File: config.mk
export PLATFORM = asap7
export DESIGN_NAME = mem_rr_arbiter
export DESIGN_NICKNAME = d
export VERILOG_FILES = /design/src/rtl/mem_ctrl_pkg.sv /design/src/rtl/mem_rr_arbiter_rr_arbiter.sv /design/src/rtl/mem_rr_arbiter.sv
export SDC_FILE = /design/constraint.sdc
export NUM_CORES = 1
export LEC_CHECK = 0
export BUFFER_PORTS_ARGS = -buffer_cell BUFx2_ASAP7_75t_R
export CORE_MARGIN = 2
export CORE_UTILIZATION = 47
export CORNER = TC
export CTS_CLUSTER_SIZE = 16
export DETAILED_ROUTE_END_ITERATION = 6
export PLACE_DENSITY_LB_ADDON = 0.1
export SYNTH_ARGS = -nofsm -noshare
export SYNTH_HDL_FRONTEND = slang
export SYNTH_SLANG_ARGS = --single-unit
File: constraint.sdc
# times in ps, capacitances in fF
create_clock -name clk -period 390 [get_ports clk]
set_input_delay 19.5 -clock clk [delete_from_list [all_inputs] [get_ports clk]]
set_output_delay 19.5 -clock clk [all_outputs]
set_load 0.5 [all_outputs]
File: src/rtl/mem_ctrl_pkg.sv
// Shared definitions for the round-robin memory arbiter: default memory
// geometry and the tag that travels alongside each accepted transaction.
package mem_ctrl_pkg;

   localparam int DEF_ADDR_WIDTH = 32;
   localparam int DEF_DATA_WIDTH = 32;
   localparam int DEF_DEPTH      = 16;

   // Requester ids never exceed 3 bits since at most 8 requesters share the memory
   localparam int ID_WIDTH = 3;

   typedef struct packed {
      logic                valid;
      logic [ID_WIDTH-1:0] id;
      logic                wr;
      logic                err;
   } tag_t;

endpackage

File: src/rtl/mem_rr_arbiter_rr_arbiter.sv
// Purely combinational round-robin picker: scans the request vector starting
// at the pointer and wrapping around, and reports the first set bit.
module rr_arbiter #(
   parameter int NUM_REQ = 2,
   parameter int IDX_W   = (NUM_REQ > 1) ? $clog2(NUM_REQ) : 1
) (
   input  logic [NUM_REQ-1:0] req,
   input  logic [IDX_W-1:0]   ptr,
   output logic [NUM_REQ-1:0] gnt,
   output logic [IDX_W-1:0]   winner
);

   logic found;
   int   idx;

   // Walk the requesters in priority order from ptr; the first active one wins
   always_comb begin
      gnt    = '0;
      winner = '0;
      found  = 1'b0;
      idx    = 0;
      for (int k = 0; k < NUM_REQ; k++) begin
         idx = int'(ptr) + k;
         if (idx >= NUM_REQ) begin
            idx = idx - NUM_REQ;
         end
         if (!found && req[idx]) begin
            found    = 1'b1;
            gnt[idx] = 1'b1;
            winner   = IDX_W'(idx);
         end
      end
   end

endmodule

File: src/rtl/mem_rr_arbiter.sv
// Shares one single-port memory between NUM_REQ requesters. One transaction
// is accepted per cycle; a two-stage tag pipeline routes each completion back
// to its requester, and out-of-range addresses complete with an error
// without ever reaching the memory.
module mem_rr_arbiter
   import mem_ctrl_pkg::*;
#(
   parameter int NUM_REQ    = 2,
   parameter int ADDR_WIDTH = DEF_ADDR_WIDTH,
   parameter int DATA_WIDTH = DEF_DATA_WIDTH,
   parameter int DEPTH      = DEF_DEPTH
) (
   input  logic                          clk,
   input  logic                          rst_n,
   input  logic [NUM_REQ-1:0]            req,
   input  logic [NUM_REQ-1:0]            req_wr,
   input  logic [NUM_REQ*ADDR_WIDTH-1:0] req_addr,
   input  logic [NUM_REQ*DATA_WIDTH-1:0] req_wdata,
   output logic [NUM_REQ-1:0]            gnt,
   output logic [NUM_REQ-1:0]            rsp_valid,
   output logic                          rsp_err,
   output logic [DATA_WIDTH-1:0]         rsp_rdata,
   output logic                          mem_en,
   output logic                          mem_wr,
   output logic [ADDR_WIDTH-1:0]         mem_addr,
   output logic [DATA_WIDTH-1:0]         mem_wdata,
   input  logic [DATA_WIDTH-1:0]         mem_rdata
);

   localparam int IDX_W = (NUM_REQ > 1) ? $clog2(NUM_REQ) : 1;

   logic [NUM_REQ-1:0]    arb_gnt;
   logic [IDX_W-1:0]      winner;
   logic [IDX_W-1:0]      rr_ptr;
   logic [IDX_W-1:0]      ptr_next;
   logic                  accept;
   logic [ADDR_WIDTH-1:0] win_addr;
   logic [DATA_WIDTH-1:0] win_wdata;
   logic                  win_wr;
   logic                  win_err;
   tag_t                  tag_s1;
   tag_t                  tag_s2;

   rr_arbiter #(
      .NUM_REQ (NUM_REQ),
      .IDX_W   (IDX_W)
   ) u_rr_arbiter (
      .req    (req),
      .ptr    (rr_ptr),
      .gnt    (arb_gnt),
      .winner (winner)
   );

   // Grants are suppressed while reset is held so nothing is accepted mid-reset
   assign gnt    = rst_n ? arb_gnt : '0;
   assign accept = |gnt;

   assign win_addr  = req_addr[int'(winner)*ADDR_WIDTH +: ADDR_WIDTH];
   assign win_wdata = req_wdata[int'(winner)*DATA_WIDTH +: DATA_WIDTH];
   assign win_wr    = req_wr[winner];
   assign win_err   = (win_addr >= ADDR_WIDTH'(DEPTH));

   // Next pointer sits just past the winner, wrapping at the last requester
   always_comb begin
      ptr_next = winner + IDX_W'(1);
      if (int'(winner) == NUM_REQ - 1) begin
         ptr_next = '0;
      end
   end

   // Advance the round-robin pointer only when a handshake actually completes
   always_ff @(posedge clk or negedge rst_n) begin
      if (!rst_n) begin
         rr_ptr <= '0;
      end else if (accept) begin
         rr_ptr <= ptr_next;
      end
   end

   // Issue stage: drive the memory for in-range winners and launch the stage-1 tag
   always_ff @(posedge clk or negedge rst_n) begin
      if (!rst_n) begin
         mem_en    <= 1'b0;
         mem_wr    <= 1'b0;
         mem_addr  <= '0;
         mem_wdata <= '0;
         tag_s1    <= '0;
      end else begin
         mem_en <= 1'b0;
         tag_s1 <= '0;
         if (accept) begin
            tag_s1.valid <= 1'b1;
            tag_s1.id    <= ID_WIDTH'(winner);
            tag_s1.wr    <= win_wr;
            tag_s1.err   <= win_err;
            if (!win_err) begin
               mem_en    <= 1'b1;
               mem_wr    <= win_wr;
               mem_addr  <= win_addr;
               mem_wdata <= win_wdata;
            end
         end
      end
   end

   // Completion stage: the tag follows the memory access by one cycle
   always_ff @(posedge clk or negedge rst_n) begin
      if (!rst_n) begin
         tag_s2 <= '0;
      end else begin
         tag_s2 <= tag_s1;
      end
   end

   // Responses are decoded straight from the stage-2 tag flops; read data is
   // claimed only by a tag that owns it, never by the memory's own valid flag
   always_comb begin
      rsp_valid = '0;
      rsp_err   = 1'b0;
      rsp_rdata = '0;
      if (tag_s2.valid) begin
         rsp_valid[tag_s2.id] = 1'b1;
         rsp_err              = tag_s2.err;
         if (!tag_s2.wr && !tag_s2.err) begin
            rsp_rdata = mem_rdata;
         end
      end
   end

endmodule

=== Word level (Yosys, flattened, before mapping) ===
Index checks and enable logic that the tools add are counted.

* Register bits: 79
* Input bits: 166
* Output and inout port bits: 103
* Logic and storage cells: 71

* $add $sub $neg: 4
* Magnitude comparators: 10
* Shifts and indexed selects: 2
* Muxes and demuxes: 30
* Bitwise logic cells: 2
* Reductions and logical operators: 10

{| class="wikitable"
|+ Operator list
! cell !! number
|-
| 32-bit 2-to-1 mux || 4
|-
| 64-bit by 7-bit variable part select with 32-bit output || 2
|-
| 32-bit by 1-bit >= comparator with 1-bit output, second input constant || 2
|-
| 32-bit by 3-bit less-than comparator with 1-bit output, second input constant || 2
|-
| 32-bit by 3-bit >= comparator with 1-bit output, second input constant || 1
|-
| 32-bit by 5-bit >= comparator with 1-bit output, second input constant || 1
|-
| 32-bit by 3-bit subtractor with 32-bit output, second input constant || 1
|-
| 1-bit 2-to-1 mux || 18
|-
| 2-bit 2-to-1 mux || 4
|-
| 6-bit 2-to-1 mux || 1
|-
| 1-bit logical AND || 5
|-
| 1-bit demux with 1-bit select || 3
|-
| 3-bit by 1-bit >= comparator with 1-bit output, second input constant || 1
|-
| 1-bit logical NOT || 3
|-
| 3-bit by 2-bit less-than comparator with 1-bit output, second input constant || 1
|-
| 1-bit by 2-bit subtractor with 3-bit output, second input constant || 1
|-
| 1-bit by 1-bit adder with 2-bit output, second input constant || 1
|-
| 1-bit by 2-bit >= comparator with 1-bit output, second input constant || 1
|-
| 1-bit by 2-bit less-than comparator with 1-bit output, second input constant || 1
|-
| 2-bit bitwise OR || 1
|-
| 2-bit AND reduction || 1
|-
| 2-bit OR reduction || 1
|-
| 1-bit adder, second input constant || 1
|-
| 1-bit inverter || 1
|}

=== Depth between registers and ports, before layout ===
Gate-level depths: netlist (run 1).

* Depth after elaboration: 13
* Gate-level depth with buffers: 8
* Gate-level depth less buffers: 5

=== Hierarchy ===
From an unflattened synthesis (run 1), not the netlist that was laid out.

* Cell total of the unflattened synthesis: 425
* Area total of the unflattened synthesis: 57.139 um^2

{| class="wikitable"
|+ By module, submodules not included
! module !! times used !! cells an instance !! area an instance (um^2) !! sequential area each (um^2)
|-
| mem_rr_arbiter || 1 || 421 || 56.789 || 28.431
|-
| rr_arbiter || 1 || 4 || 0.350 || 0.000
|}

=== Worst setup path after synthesis (run 1) ===
Ideal clock, no wire load.

* Path kind: register to register
* Start: reg rr_ptr
* End: reg mem_wdata[0]
* Setup time: 18.8 ps
* Arrival: 285.4 ps
* Required time: 371.2 ps
* Setup slack: 85.8 ps
* Stages on the path, launching flop included: 8
* Path buffers: 2
* Clock period less this slack: 304.2 ps
* Cell sequence: DFFASRHQNx1 AND2x4 OR4x1 AOI221x1 BUFx6f BUFx4f AO31x2 OA21x2

* Word-level cells in the longest chain between the ends: 13
* Elaborated cells between the ends (all ways): 38
* Those cells by class: add/sub (3); order compare (7); shift (2); mux (18); bitwise (2); reduce/logical (6)

{| class="wikitable"
|+ RTL lines
! item !! RTL line !! source
|-
| start: declaration || mem_rr_arbiter.sv:34 || <nowiki>logic [IDX_W-1:0] rr_ptr;</nowiki>
|-
| start signal: assignment || mem_rr_arbiter.sv:76 || <nowiki>rr_ptr <= ptr_next;</nowiki>
|-
| branches (longest 13 deep; another with 32-bit by 3-bit subtractor with 32-bit output) || -- ||
|-
| end signal: assignment || mem_rr_arbiter.sv:100 || <nowiki>mem_wdata <= win_wdata;</nowiki>
|-
| end: declaration || mem_rr_arbiter.sv:26 || <nowiki>output logic [DATA_WIDTH-1:0] mem_wdata,</nowiki>
|}

Several ways; the timed one is not identified. The select of a mux whose other input is x is not followed.
A chain may end at the register's enable or synchronous reset.

=== Worst setup path in the final report (run 1) ===
* Start: reg tag_s2[5] in the netlist's numbering
* End: out rsp_rdata[14]

* Word-level cells in the longest chain between the ends: 1

{| class="wikitable"
|+ RTL lines
! item !! RTL line !! source
|-
| start: declaration || mem_rr_arbiter.sv:42 || <nowiki>tag_t tag_s2;</nowiki>
|-
| start signal: assignment || mem_rr_arbiter.sv:111 || <nowiki>tag_s2 <= tag_s1;</nowiki>
|-
| 32-bit 2-to-1 mux || mem_rr_arbiter.sv:121 || <nowiki>if (tag_s2.valid) begin</nowiki>
|-
| end: declaration || mem_rr_arbiter.sv:22 || <nowiki>output logic [DATA_WIDTH-1:0] rsp_rdata,</nowiki>
|}

Every way passes these cells.

==> flow_summary.json, run 1 <==
{
  "grt_pass1_wl_um": 2970,
  "htree_levels": 3,
  "hold_path_depth": 4,
  "tritoncts": "built",
  "r2r_end": "mem_wdata[30]",
  "grt_pass1_vias": 5463,
  "synth-seq-area-share": 0.440,
  "clock-root-buffer": "BUFx4_ASAP7_75t_R",
  "pin_count": 269,
  "area_growth_pct": 42.6,
  "design.die.area_um2": 247,
  "ranking_of_synthesized_cells_by_area": "DFFASRHQNx1_ASAP7_75t_R 44%, AO31x2_ASAP7_75t_R 13%, AND2x2_ASAP7_75t_R 8.4%",
  "post-cts-setup-buffers": 0,
  "vias": 5630,
  "clk_latency_ps": 64,
  "worst_reg2reg_path_length_in_cells": 6,
  "detail_route.wirelength_um": 1990,
  "finalCritPeriodShare": 0.891,
  "timing.hold.worst.class": "in2reg",
  "vias_per_cell": 6.26,
  "path_max_fanout": 32,
  "postLayoutSetupSlackWorst_ps": 42.5,
  "max_transition_margin": 0.405,
  "total_half_perimeter_wirelength_after_legalization_and_detailed_placement_um": 1590,
  "achievable-frequency_ghz": 2.88,
  "critical_path.reg2reg.startpoint": "rr_ptr",
  "post_synth.cell_area_avg_um2": 0.147,
  "placement.setup.worst_slack_ps": 55.5,
  "drc": 0,
  "die_width_um": 15.7,
  "max-vdd-ir-drop_v": 0.00180,
  "numClockSinks": 75,
  "final_period_minus_worst_setup_slack_ps": 348,
  "worst_hold_path.endpoint": "mem_addr[1]",
  "postCtsHoldBufs": 41,
  "actual_slew_at_the_worst_max_slew_pin_ps": 190,
  "postSynthCellCount": 441,
  "drt-wirelength-per-cell_um": 2.21,
  "multi_input_area_um2": 29.4,
  "num-fill-cells": 721,
  "place_congestion": 0.568,
  "max_cap_violations": 0,
  "setup_viol_count_final": 0,
  "n_antenna_cell": 0,
  "worst_setup_hold_path_clk_slew_ps": 24,
  "p_leak_nw": 74.9,
  "timing.hold.worst.start": "req_addr[33]",
  "run_status": "completed",
  "required_ps": 371,
  "yosysUniqueCellTypes": 29,
  "post-route-util": 0.697,
  "core_area_um2": 132,
  "finalClockSkew_ps": 3.44,
  "setup_total_negative_slack_ps": 0,
  "power_density_mw_per_mm2": 4080,
  "sequential_cell_area_um2": 28.4,
  "cell_type_with_the_highest_aggregate_area_in_the_netlist": "DFFASRHQNx1_ASAP7_75t_R",
  "portbufs": 268,
  "overflow": 0,
  "cts_buffers": 9,
  "rsz_0062_raised_after_global_routing": "no",
  "data_arrival_time_at_the_worst_slack_endpoint_ps": 328,
  "finalMaxSlewViolations": 0,
  "first_pass_iters": 4,
  "synth_top_area_frac": 0.440,
  "cell_rows": 42,
  "grt.total_usage": 0.0949,
  "synth_area_um2": 64.7,
  "fp.dieH_um": 15.7,
  "clockBufferDepth": 2,
  "worstSetupPathType": "reg2out",
  "post_cts_resized": 0,
  "ant_nets": 0,
  "drtIter0Drc": 131,
  "synth-seq-cells": 75,
  "final_common_cell": "BUFx2_ASAP7_75t_R",
  "grt_max_degree": 52,
  "end_kind": "primary output",
  "final_cell_mix": "309 x BUFx2_ASAP7_75t_R, 75 x DFFASRHQNx1_ASAP7_75t_R, 75 x TIEHIx1_ASAP7_75t_R",
  "timing.reg2reg.setup_slack_ps": 50,
  "hold_viol": 0,
  "yosys_warnings": 1,
  "design.final.nets": 978,
  "initial_core_util": 0.489,
  "drive_above_1_share": 0.594,
  "crit_path_start_kind": "register"
}
## cell usage after synthesis, drive strengths merged
cell       instances
OR5                1
OAI21              1
AOI22              2
DFFASRHQN         75
NOR2               4
AO211              3
AO31              37
OR4               15
AOI221             1
NAND2              3
AND3              39
TIEHI              1
AND2              63
AND4               1
NAND3              1
BUF               36
OA211              1
INV               74
OA21              37
AO21              41
OR2                5
## worst max-delay path, stage by stage (launching register included)
cell                     delay (ps)
DFFASRHQNx1_ASAP7_75t_R          74
INVx1_ASAP7_75t_R                19
AND3x1_ASAP7_75t_R               99
AND2x2_ASAP7_75t_R               45
BUFx2_ASAP7_75t_R                20
## through the flow
stage / cell area, um^2 / hold WS [ps] / power [mW] / std cells
3_3_place_gp: 87.7 / 46.9 / 0.229 / 844
2_1_floorplan: 67.9 / -1.66 / 0.188 / 515
5_1_grt: 92.2 / 0.933 / 0.391 / 900
6_report: 92.2 / 5.52 / 0.376 / 900
4_1_cts: 92.2 / 4.02 / 0.378 / 900
3_5_place_dp: 87.7 / 47.0 / 0.231 / 844
## worst max path at each step
stage,depth (start not counted),slack [ps],startpoint,end
after floorplan,7,86,rr_ptr,mem_wdata[0]
after global placement,6,61,rr_ptr,mem_addr[1]
after detailed placement,6,55,rr_ptr,mem_wdata[30]
after CTS,4,40,tag_s2[5],rsp_rdata[20]
after global routing,4,24,tag_s2[5],rsp_rdata[14]
final,4,42,tag_s2[5],rsp_rdata[14]
## layout make-up
type,instances,share of cell area
Sequential cell,75,0.308
Tap cell,84,0.0266
Clock inverter,5,0.00490
Clock buffer,10,0.0122
Timing Repair Buffer,322,0.258
Multi-Input combinational cell,255,0.319
Tie cell,75,0.0356
Inverter,74,0.0352
## report_power, final
group | internal [mW] | switching, mW | total (mW)
sequential | 0.129 | 0.00210 | 0.131
clock | 0.0589 | 0.0837 | 0.143
combinational | 0.0562 | 0.0465 | 0.103
total | 0.244 | 0.132 | 0.376
## cells by family after synthesis
kind of cell           Yosys count  share of synthesized area
other                            1                   0.000676
buffers and inverters          110                      0.105
AOI/OAI and AO/OA              123                      0.269
DFF                             75                      0.440
and+or+nand+nor                132                      0.186
## sequential cells by signal, summed over array words and instances, names as in the netlist
signal     count
mem_addr      32
mem_wdata     32
tag_s1         4
tag_s2         4
mem_en         1
mem_wr         1
rr_ptr         1
## layer usage
layer  global-route usage  wire length (um)  part of all wire
M7                      0                 0                 0
M3                  0.170               822              0.41
M5                 0.0423               147             0.074
M2                  0.184               668              0.34
M6                      0                 0                 0
M4                 0.0756               352              0.18
Note: power is estimated with default switching activity, not from simulation.
==> inputs of run 2 (changes only) <==
--- a/config.mk
+++ b/config.mk
@@ -11,7 +11,7 @@
 export CORNER = TC
 export CTS_CLUSTER_SIZE = 16
 export DETAILED_ROUTE_END_ITERATION = 6
-export PLACE_DENSITY_LB_ADDON = 0.1
+export PLACE_DENSITY_LB_ADDON = 0.2
 export SYNTH_ARGS = -nofsm -noshare
 export SYNTH_HDL_FRONTEND = slang
 export SYNTH_SLANG_ARGS = --single-unit
==> flow_summary.json, run 2 (synthesis gave the netlist of run 1 again) <==
{
  "design.die.area_um2": 247,
  "core_area_um2": 132,
  "place_congestion": 0.611,
  "setup_total_negative_slack_ps": 0,
  "max-vdd-ir-drop_v": 0.00169,
  "final_period_minus_worst_setup_slack_ps": 356,
  "clockBufferDepth": 2,
  "timing.reg2reg.setup_slack_ps": 34,
  "final_cell_mix": "309 x BUFx2_ASAP7_75t_R, 75 x DFFASRHQNx1_ASAP7_75t_R, 75 x TIEHIx1_ASAP7_75t_R",
  "drive_above_1_share": 0.593,
  "placement.setup.worst_slack_ps": 43.2,
  "sequential_cell_area_um2": 28.4,
  "finalCritPeriodShare": 0.913,
  "vias_per_cell": 6.31,
  "area_growth_pct": 42.5,
  "p_leak_nw": 74.9,
  "num-fill-cells": 727,
  "max_cap_violations": 0,
  "worstSetupPathType": "reg2reg",
  "cp_cell_sequence": "NAND2x2 > AO21x1 > AOI221x1 > NAND3x1 > BUFx3 > OA21x2",
  "worst_path_max_stage_delay_ps": 84,
  "drtIter0Drc": 96,
  "layout_top_registers": "mem_addr: 32 flops, mem_wdata: 32 flops",
  "ant_nets": 0,
  "fp.dieH_um": 15.7,
  "pin_count": 269,
  "power_density_mw_per_mm2": 4120,
  "power_frac_seq": 0.346,
  "end_kind": "register",
  "clk_latency_ps": 62,
  "run_status": "completed",
  "hold_viol": 0,
  "design.final.nets": 977,
  "critical_path.reg2reg.startpoint": "rr_ptr",
  "drt-wirelength-per-cell_um": 2.24,
  "portbufs": 268,
  "post_cts_resized": 0,
  "finalMaxSlewViolations": 0,
  "path_max_fanout": 37,
  "tritoncts": "built",
  "vias": 5670,
  "worst_hold_path.endpoint": "mem_wdata[6]",
  "grt.total_usage": 0.0956,
  "timing.hold.worst.start": "req_wdata[38]",
  "post-route-util": 0.697,
  "clock-root-buffer": "BUFx4_ASAP7_75t_R",
  "drc": 0,
  "switching_share": 0.321,
  "grt_pass1_wl_um": 2960,
  "cell_rows": 42,
  "postLayoutSetupSlackWorst_ps": 33.9,
  "detail_route.wirelength_um": 2010,
  "cp_num_buf_inv": 1,
  "finalClockSkew_ps": 4.00,
  "n_antenna_cell": 0,
  "timing.hold.worst.class": "in2reg",
  "layout.cell_area.non_filler_um2": 92.2,
  "initial_core_util": 0.489,
  "numClockSinks": 75,
  "critical-path-slowest-cell": "DFFASRHQNx1_ASAP7_75t_R",
  "rsz_0062_raised_after_global_routing": "no",
  "hold_path_depth": 4,
  "post-cts-setup-buffers": 0,
  "achievable-frequency_ghz": 2.81,
  "cell_internal_pwr_uw": 258,
  "r2r_end": "mem_wdata[31]",
  "multi_input_area_um2": 29.4,
  "first_pass_iters": 4,
  "die_width_um": 15.7,
  "crit_path_start_kind": "register",
  "overflow": 0,
  "actual_slew_at_the_worst_max_slew_pin_ps": 239,
  "grt_pass1_vias": 5558,
  "cts_buffers": 9,
  "worst_setup_hold_path_clk_slew_ps": 23,
  "pwr-share-comb": 0.270,
  "max_transition_margin": 0.253,
  "grt_max_degree": 78,
  "data_arrival_time_at_the_worst_slack_endpoint_ps": 400,
  "setup_viol_count_final": 0,
  "p_sw_uw": 122,
  "share_clk_of_total_power": 0.384,
  "timing.critical_path.max_delay_family": "compound AO/OA/AOI/OAI gates",
  "final_common_cell": "BUFx2_ASAP7_75t_R",
  "total_half_perimeter_wirelength_after_legalization_and_detailed_placement_um": 1630,
  "htree_levels": 3,
  "worst_reg2reg_path_length_in_cells": 6,
  "required_ps": 434,
  "place_area_um2": 87.6
}
## run 2: cell count changes in the layout (fill, tap and decap cells not counted)
cell,delta
INVx4_ASAP7_75t_R,-1
BUFx6f_ASAP7_75t_R,-1
INVx5_ASAP7_75t_R,-2
BUFx8_ASAP7_75t_R,+2
INVx3_ASAP7_75t_R,-1
BUFx3_ASAP7_75t_R,+1
## run 2: per-stage QoR
| stage | std cells | power [mW] | hold WS, ps |
|---|---|---|---|
| finish | 898 | 0.380 | 7.73 |
| global route | 898 | 0.393 | 3.93 |
| CTS | 896 | 0.380 | 0.615 |
| detailed placement | 844 | 0.231 | 47.9 |
| global placement | 844 | 0.229 | 47.4 |
| floorplan | 515 | 0.188 | -1.66 |
## run 2: per-layer routing
layer	track usage	routed length [um]	share of wire	up-vias
M7	0	0	0	-
M6	0	0	0	0
M5	0.0577	228	0.11	0
M4	0.0629	310	0.15	186
M3	0.182	863	0.43	509
M2	0.172	606	0.30	2854
M1	-	-	-	2121
## run 2: cell type report
class | count | area share
Multi-Input combinational cell | 255 | 0.319
Clock inverter | 1 | 0.000949
Tap cell | 84 | 0.0266
Tie cell | 75 | 0.0356
Clock buffer | 13 | 0.0168
Timing Repair Buffer | 321 | 0.257
Inverter | 74 | 0.0353
Sequential cell | 75 | 0.308
## run 2: timing repair
item / in CTS / in global routing
hold buffers: 38 / 2
setup endpoints to repair: 0 / 0
endpoints found under the hold margin: 37 / 2
## run 2: power groups by stage
stage / Sequential, mW / Clock [mW] / Combinational [mW]
after floorplan: 0.135 / 0 / 0.0527
after global placement: 0.135 / 0 / 0.0938
after detailed placement: 0.135 / 0 / 0.0951
after CTS: 0.131 / 0.147 / 0.102
after global routing: 0.131 / 0.154 / 0.107
final: 0.131 / 0.146 / 0.102
## run 2: worst min-delay path: cells and delay by family
family / cells / cell delay [ps]
compound gates: 2 / 39
buf+inv: 1 / 15
simple gates: 1 / 14
## run 2: worst max path at each step
stage                          to   start  slack [ps]  cells after the start
detailed placement  mem_wdata[28]  rr_ptr          43                      6
finish              mem_wdata[31]  rr_ptr          34                      6
CTS                   mem_addr[0]  rr_ptr          39                      6
global placement    mem_wdata[31]  rr_ptr          51                      6
global route        mem_wdata[31]  rr_ptr          21                      6
floorplan            mem_wdata[0]  rr_ptr          86                      7
==> inputs of run 3 (changes only) <==
--- a/config.mk
+++ b/config.mk
@@ -6,8 +6,10 @@
 export NUM_CORES = 1
 export LEC_CHECK = 0
 export BUFFER_PORTS_ARGS = -buffer_cell BUFx2_ASAP7_75t_R
+export CELL_PAD_IN_SITES_DETAIL_PLACEMENT = 1
+export CELL_PAD_IN_SITES_GLOBAL_PLACEMENT = 1
 export CORE_MARGIN = 2
-export CORE_UTILIZATION = 47
+export CORE_UTILIZATION = 36
 export CORNER = TC
 export CTS_CLUSTER_SIZE = 16
 export DETAILED_ROUTE_END_ITERATION = 6
==> flow_summary.json, run 3 (synthesis gave the netlist of run 1 again) <==
{
  "end_kind": "primary output",
  "max_cap_violations": 0,
  "clk_latency_ps": 63,
  "finalHoldWorstSlack_ps": 6.21,
  "place_congestion": 0.585,
  "finalCritPeriodShare": 0.898,
  "p_leak_nw": 74.5,
  "die_width_um": 17.4,
  "vias_per_cell": 6.18,
  "worst_reg2reg_path_length_in_cells": 6,
  "clock-root-buffer": "BUFx4_ASAP7_75t_R",
  "final_common_cell": "BUFx2_ASAP7_75t_R",
  "total_half_perimeter_wirelength_after_legalization_and_detailed_placement_um": 1760,
  "ant_nets": 0,
  "rsz_0062_raised_after_global_routing": "no",
  "layout.cell_area.non_filler_um2": 92.4,
  "cts_buffers": 9,
  "timing.hold.worst.class": "in2reg",
  "design.final.nets": 976,
  "drc": 0,
  "finalClockSkew_ps": 4.09,
  "initial_core_util": 0.367,
  "cell_rows": 49,
  "achievable-frequency_ghz": 2.85,
  "use_m2": 0.150,
  "gr-usage-m3": 0.163,
  "vias": 5636,
  "global_route.usage.m4": 0.0606,
  "n_antenna_cell": 0,
  "core_area_um2": 176,
  "finalMaxSlewViolations": 0,
  "setup_viol_count_final": 0,
  "worst_setup_hold_path_clk_slew_ps": 24,
  "grt_pass1_wl_um": 3280,
  "crit_path_start_kind": "register",
  "dp_cells": 857,
  "global_route.peak_usage_layer": "M3",
  "grt_max_degree": 78,
  "hold_path_depth": 4,
  "fp.dieH_um": 17.4,
  "report.power.total_uw": 373,
  "place_area_um2": 87.9,
  "tritoncts": "built",
  "drt-wirelength-per-cell_um": 2.40,
  "run_status": "completed",
  "clockBufferDepth": 2,
  "final_cells": 912,
  "layout_top_registers": "mem_addr: 32 flops, mem_wdata: 32 flops",
  "actual_slew_at_the_worst_max_slew_pin_ps": 247,
  "path_max_fanout": 32,
  "power_density_mw_per_mm2": 4040,
  "required_ps": 371,
  "design.die.area_um2": 303,
  "grt_pass1_vias": 5984,
  "detail_route.wirelength_um": 2190,
  "first_pass_iters": 4,
  "data_arrival_time_at_the_worst_slack_endpoint_ps": 331,
  "final_cell_mix": "312 x BUFx2_ASAP7_75t_R, 75 x DFFASRHQNx1_ASAP7_75t_R, 75 x TIEHIx1_ASAP7_75t_R",
  "drive_above_1_share": 0.593,
  "pin_count": 269,
  "numClockSinks": 75,
  "worstSetupPathType": "reg2out",
  "hold_viol": 0,
  "setup_total_negative_slack_ps": 0,
  "max_transition_margin": 0.229,
  "max-vdd-ir-drop_v": 0.00109,
  "overflow": 0,
  "final_period_minus_worst_setup_slack_ps": 350,
  "htree_levels": 3,
  "grt.total_usage": 0.0866,
  "drtIter0Drc": 143,
  "area_growth_pct": 42.8,
  "portbufs": 268
}
[run 3: report_power, final]
| part | switching, mW | internal [mW] |
|---|---|---|
| logic | 0.0471 | 0.0557 |
| registers | 0.00215 | 0.129 |
| clock network | 0.0755 | 0.0637 |
| total | 0.125 | 0.249 |
[run 3: layout make-up]
cell class / instances / area (um^2)
fill: 1310 / 84.1
multi-input combinational: 255 / 29.4
sequential: 75 / 28.4
timing repair buffer: 320 / 23.6
tie: 75 / 3.28
inverter: 74 / 3.25
tap: 98 / 2.86
clock buffer: 14 / 1.41
clock inverter: 1 / 0.102
[run 3: worst max-delay path, cell delays in order, from the launching register on]
cell and delay, ps:
DFFASRHQNx1_ASAP7_75t_R 73, INVx1_ASAP7_75t_R 20, AND3x1_ASAP7_75t_R 104, AND2x2_ASAP7_75t_R 46, BUFx2_ASAP7_75t_R 20
[run 3: metal layers]
| metal | wire (um) | vias to the layer above |
|---|---|---|
| M3 | 951 | 452 |
| M2 | 678 | 2888 |
| M5 | 231 | 0 |
| M7 | 0 | - |
| M1 | - | 2120 |
| M6 | 0 | 0 |
| M4 | 328 | 176 |
[run 3: worst paths after layout]
kind                                  to  slack, ps          start
min in group asynchronous      tag_s1[0]         28          rst_n
min reg2reg                    tag_s2[1]         45      tag_s1[1]
max                        rsp_rdata[20]         40      tag_s2[5]
max in group asynchronous   mem_addr[25]        297          rst_n
min                        mem_wdata[24]          6  req_wdata[56]
max reg2reg                 mem_addr[16]         45         rr_ptr
[run 3: what timing repair did]
| action | CTS | global route |
|---|---|---|
| hold buffers | 40 | 0 |
| setup buffers | 0 | 0 |
| gates resized for setup | 0 | 0 |
| endpoints found under the setup margin | 0 | 0 |
| endpoints found under the hold margin | 40 | 0 |
[run 3: metrics by stage]
stage	util	worst slack [ps]
6_report	0.524	39.7
5_1_grt	0.524	22.5
4_1_cts	0.524	38.7
3_5_place_dp	0.498	54.3
3_3_place_gp	0.498	60.6
2_1_floorplan	-	85.8
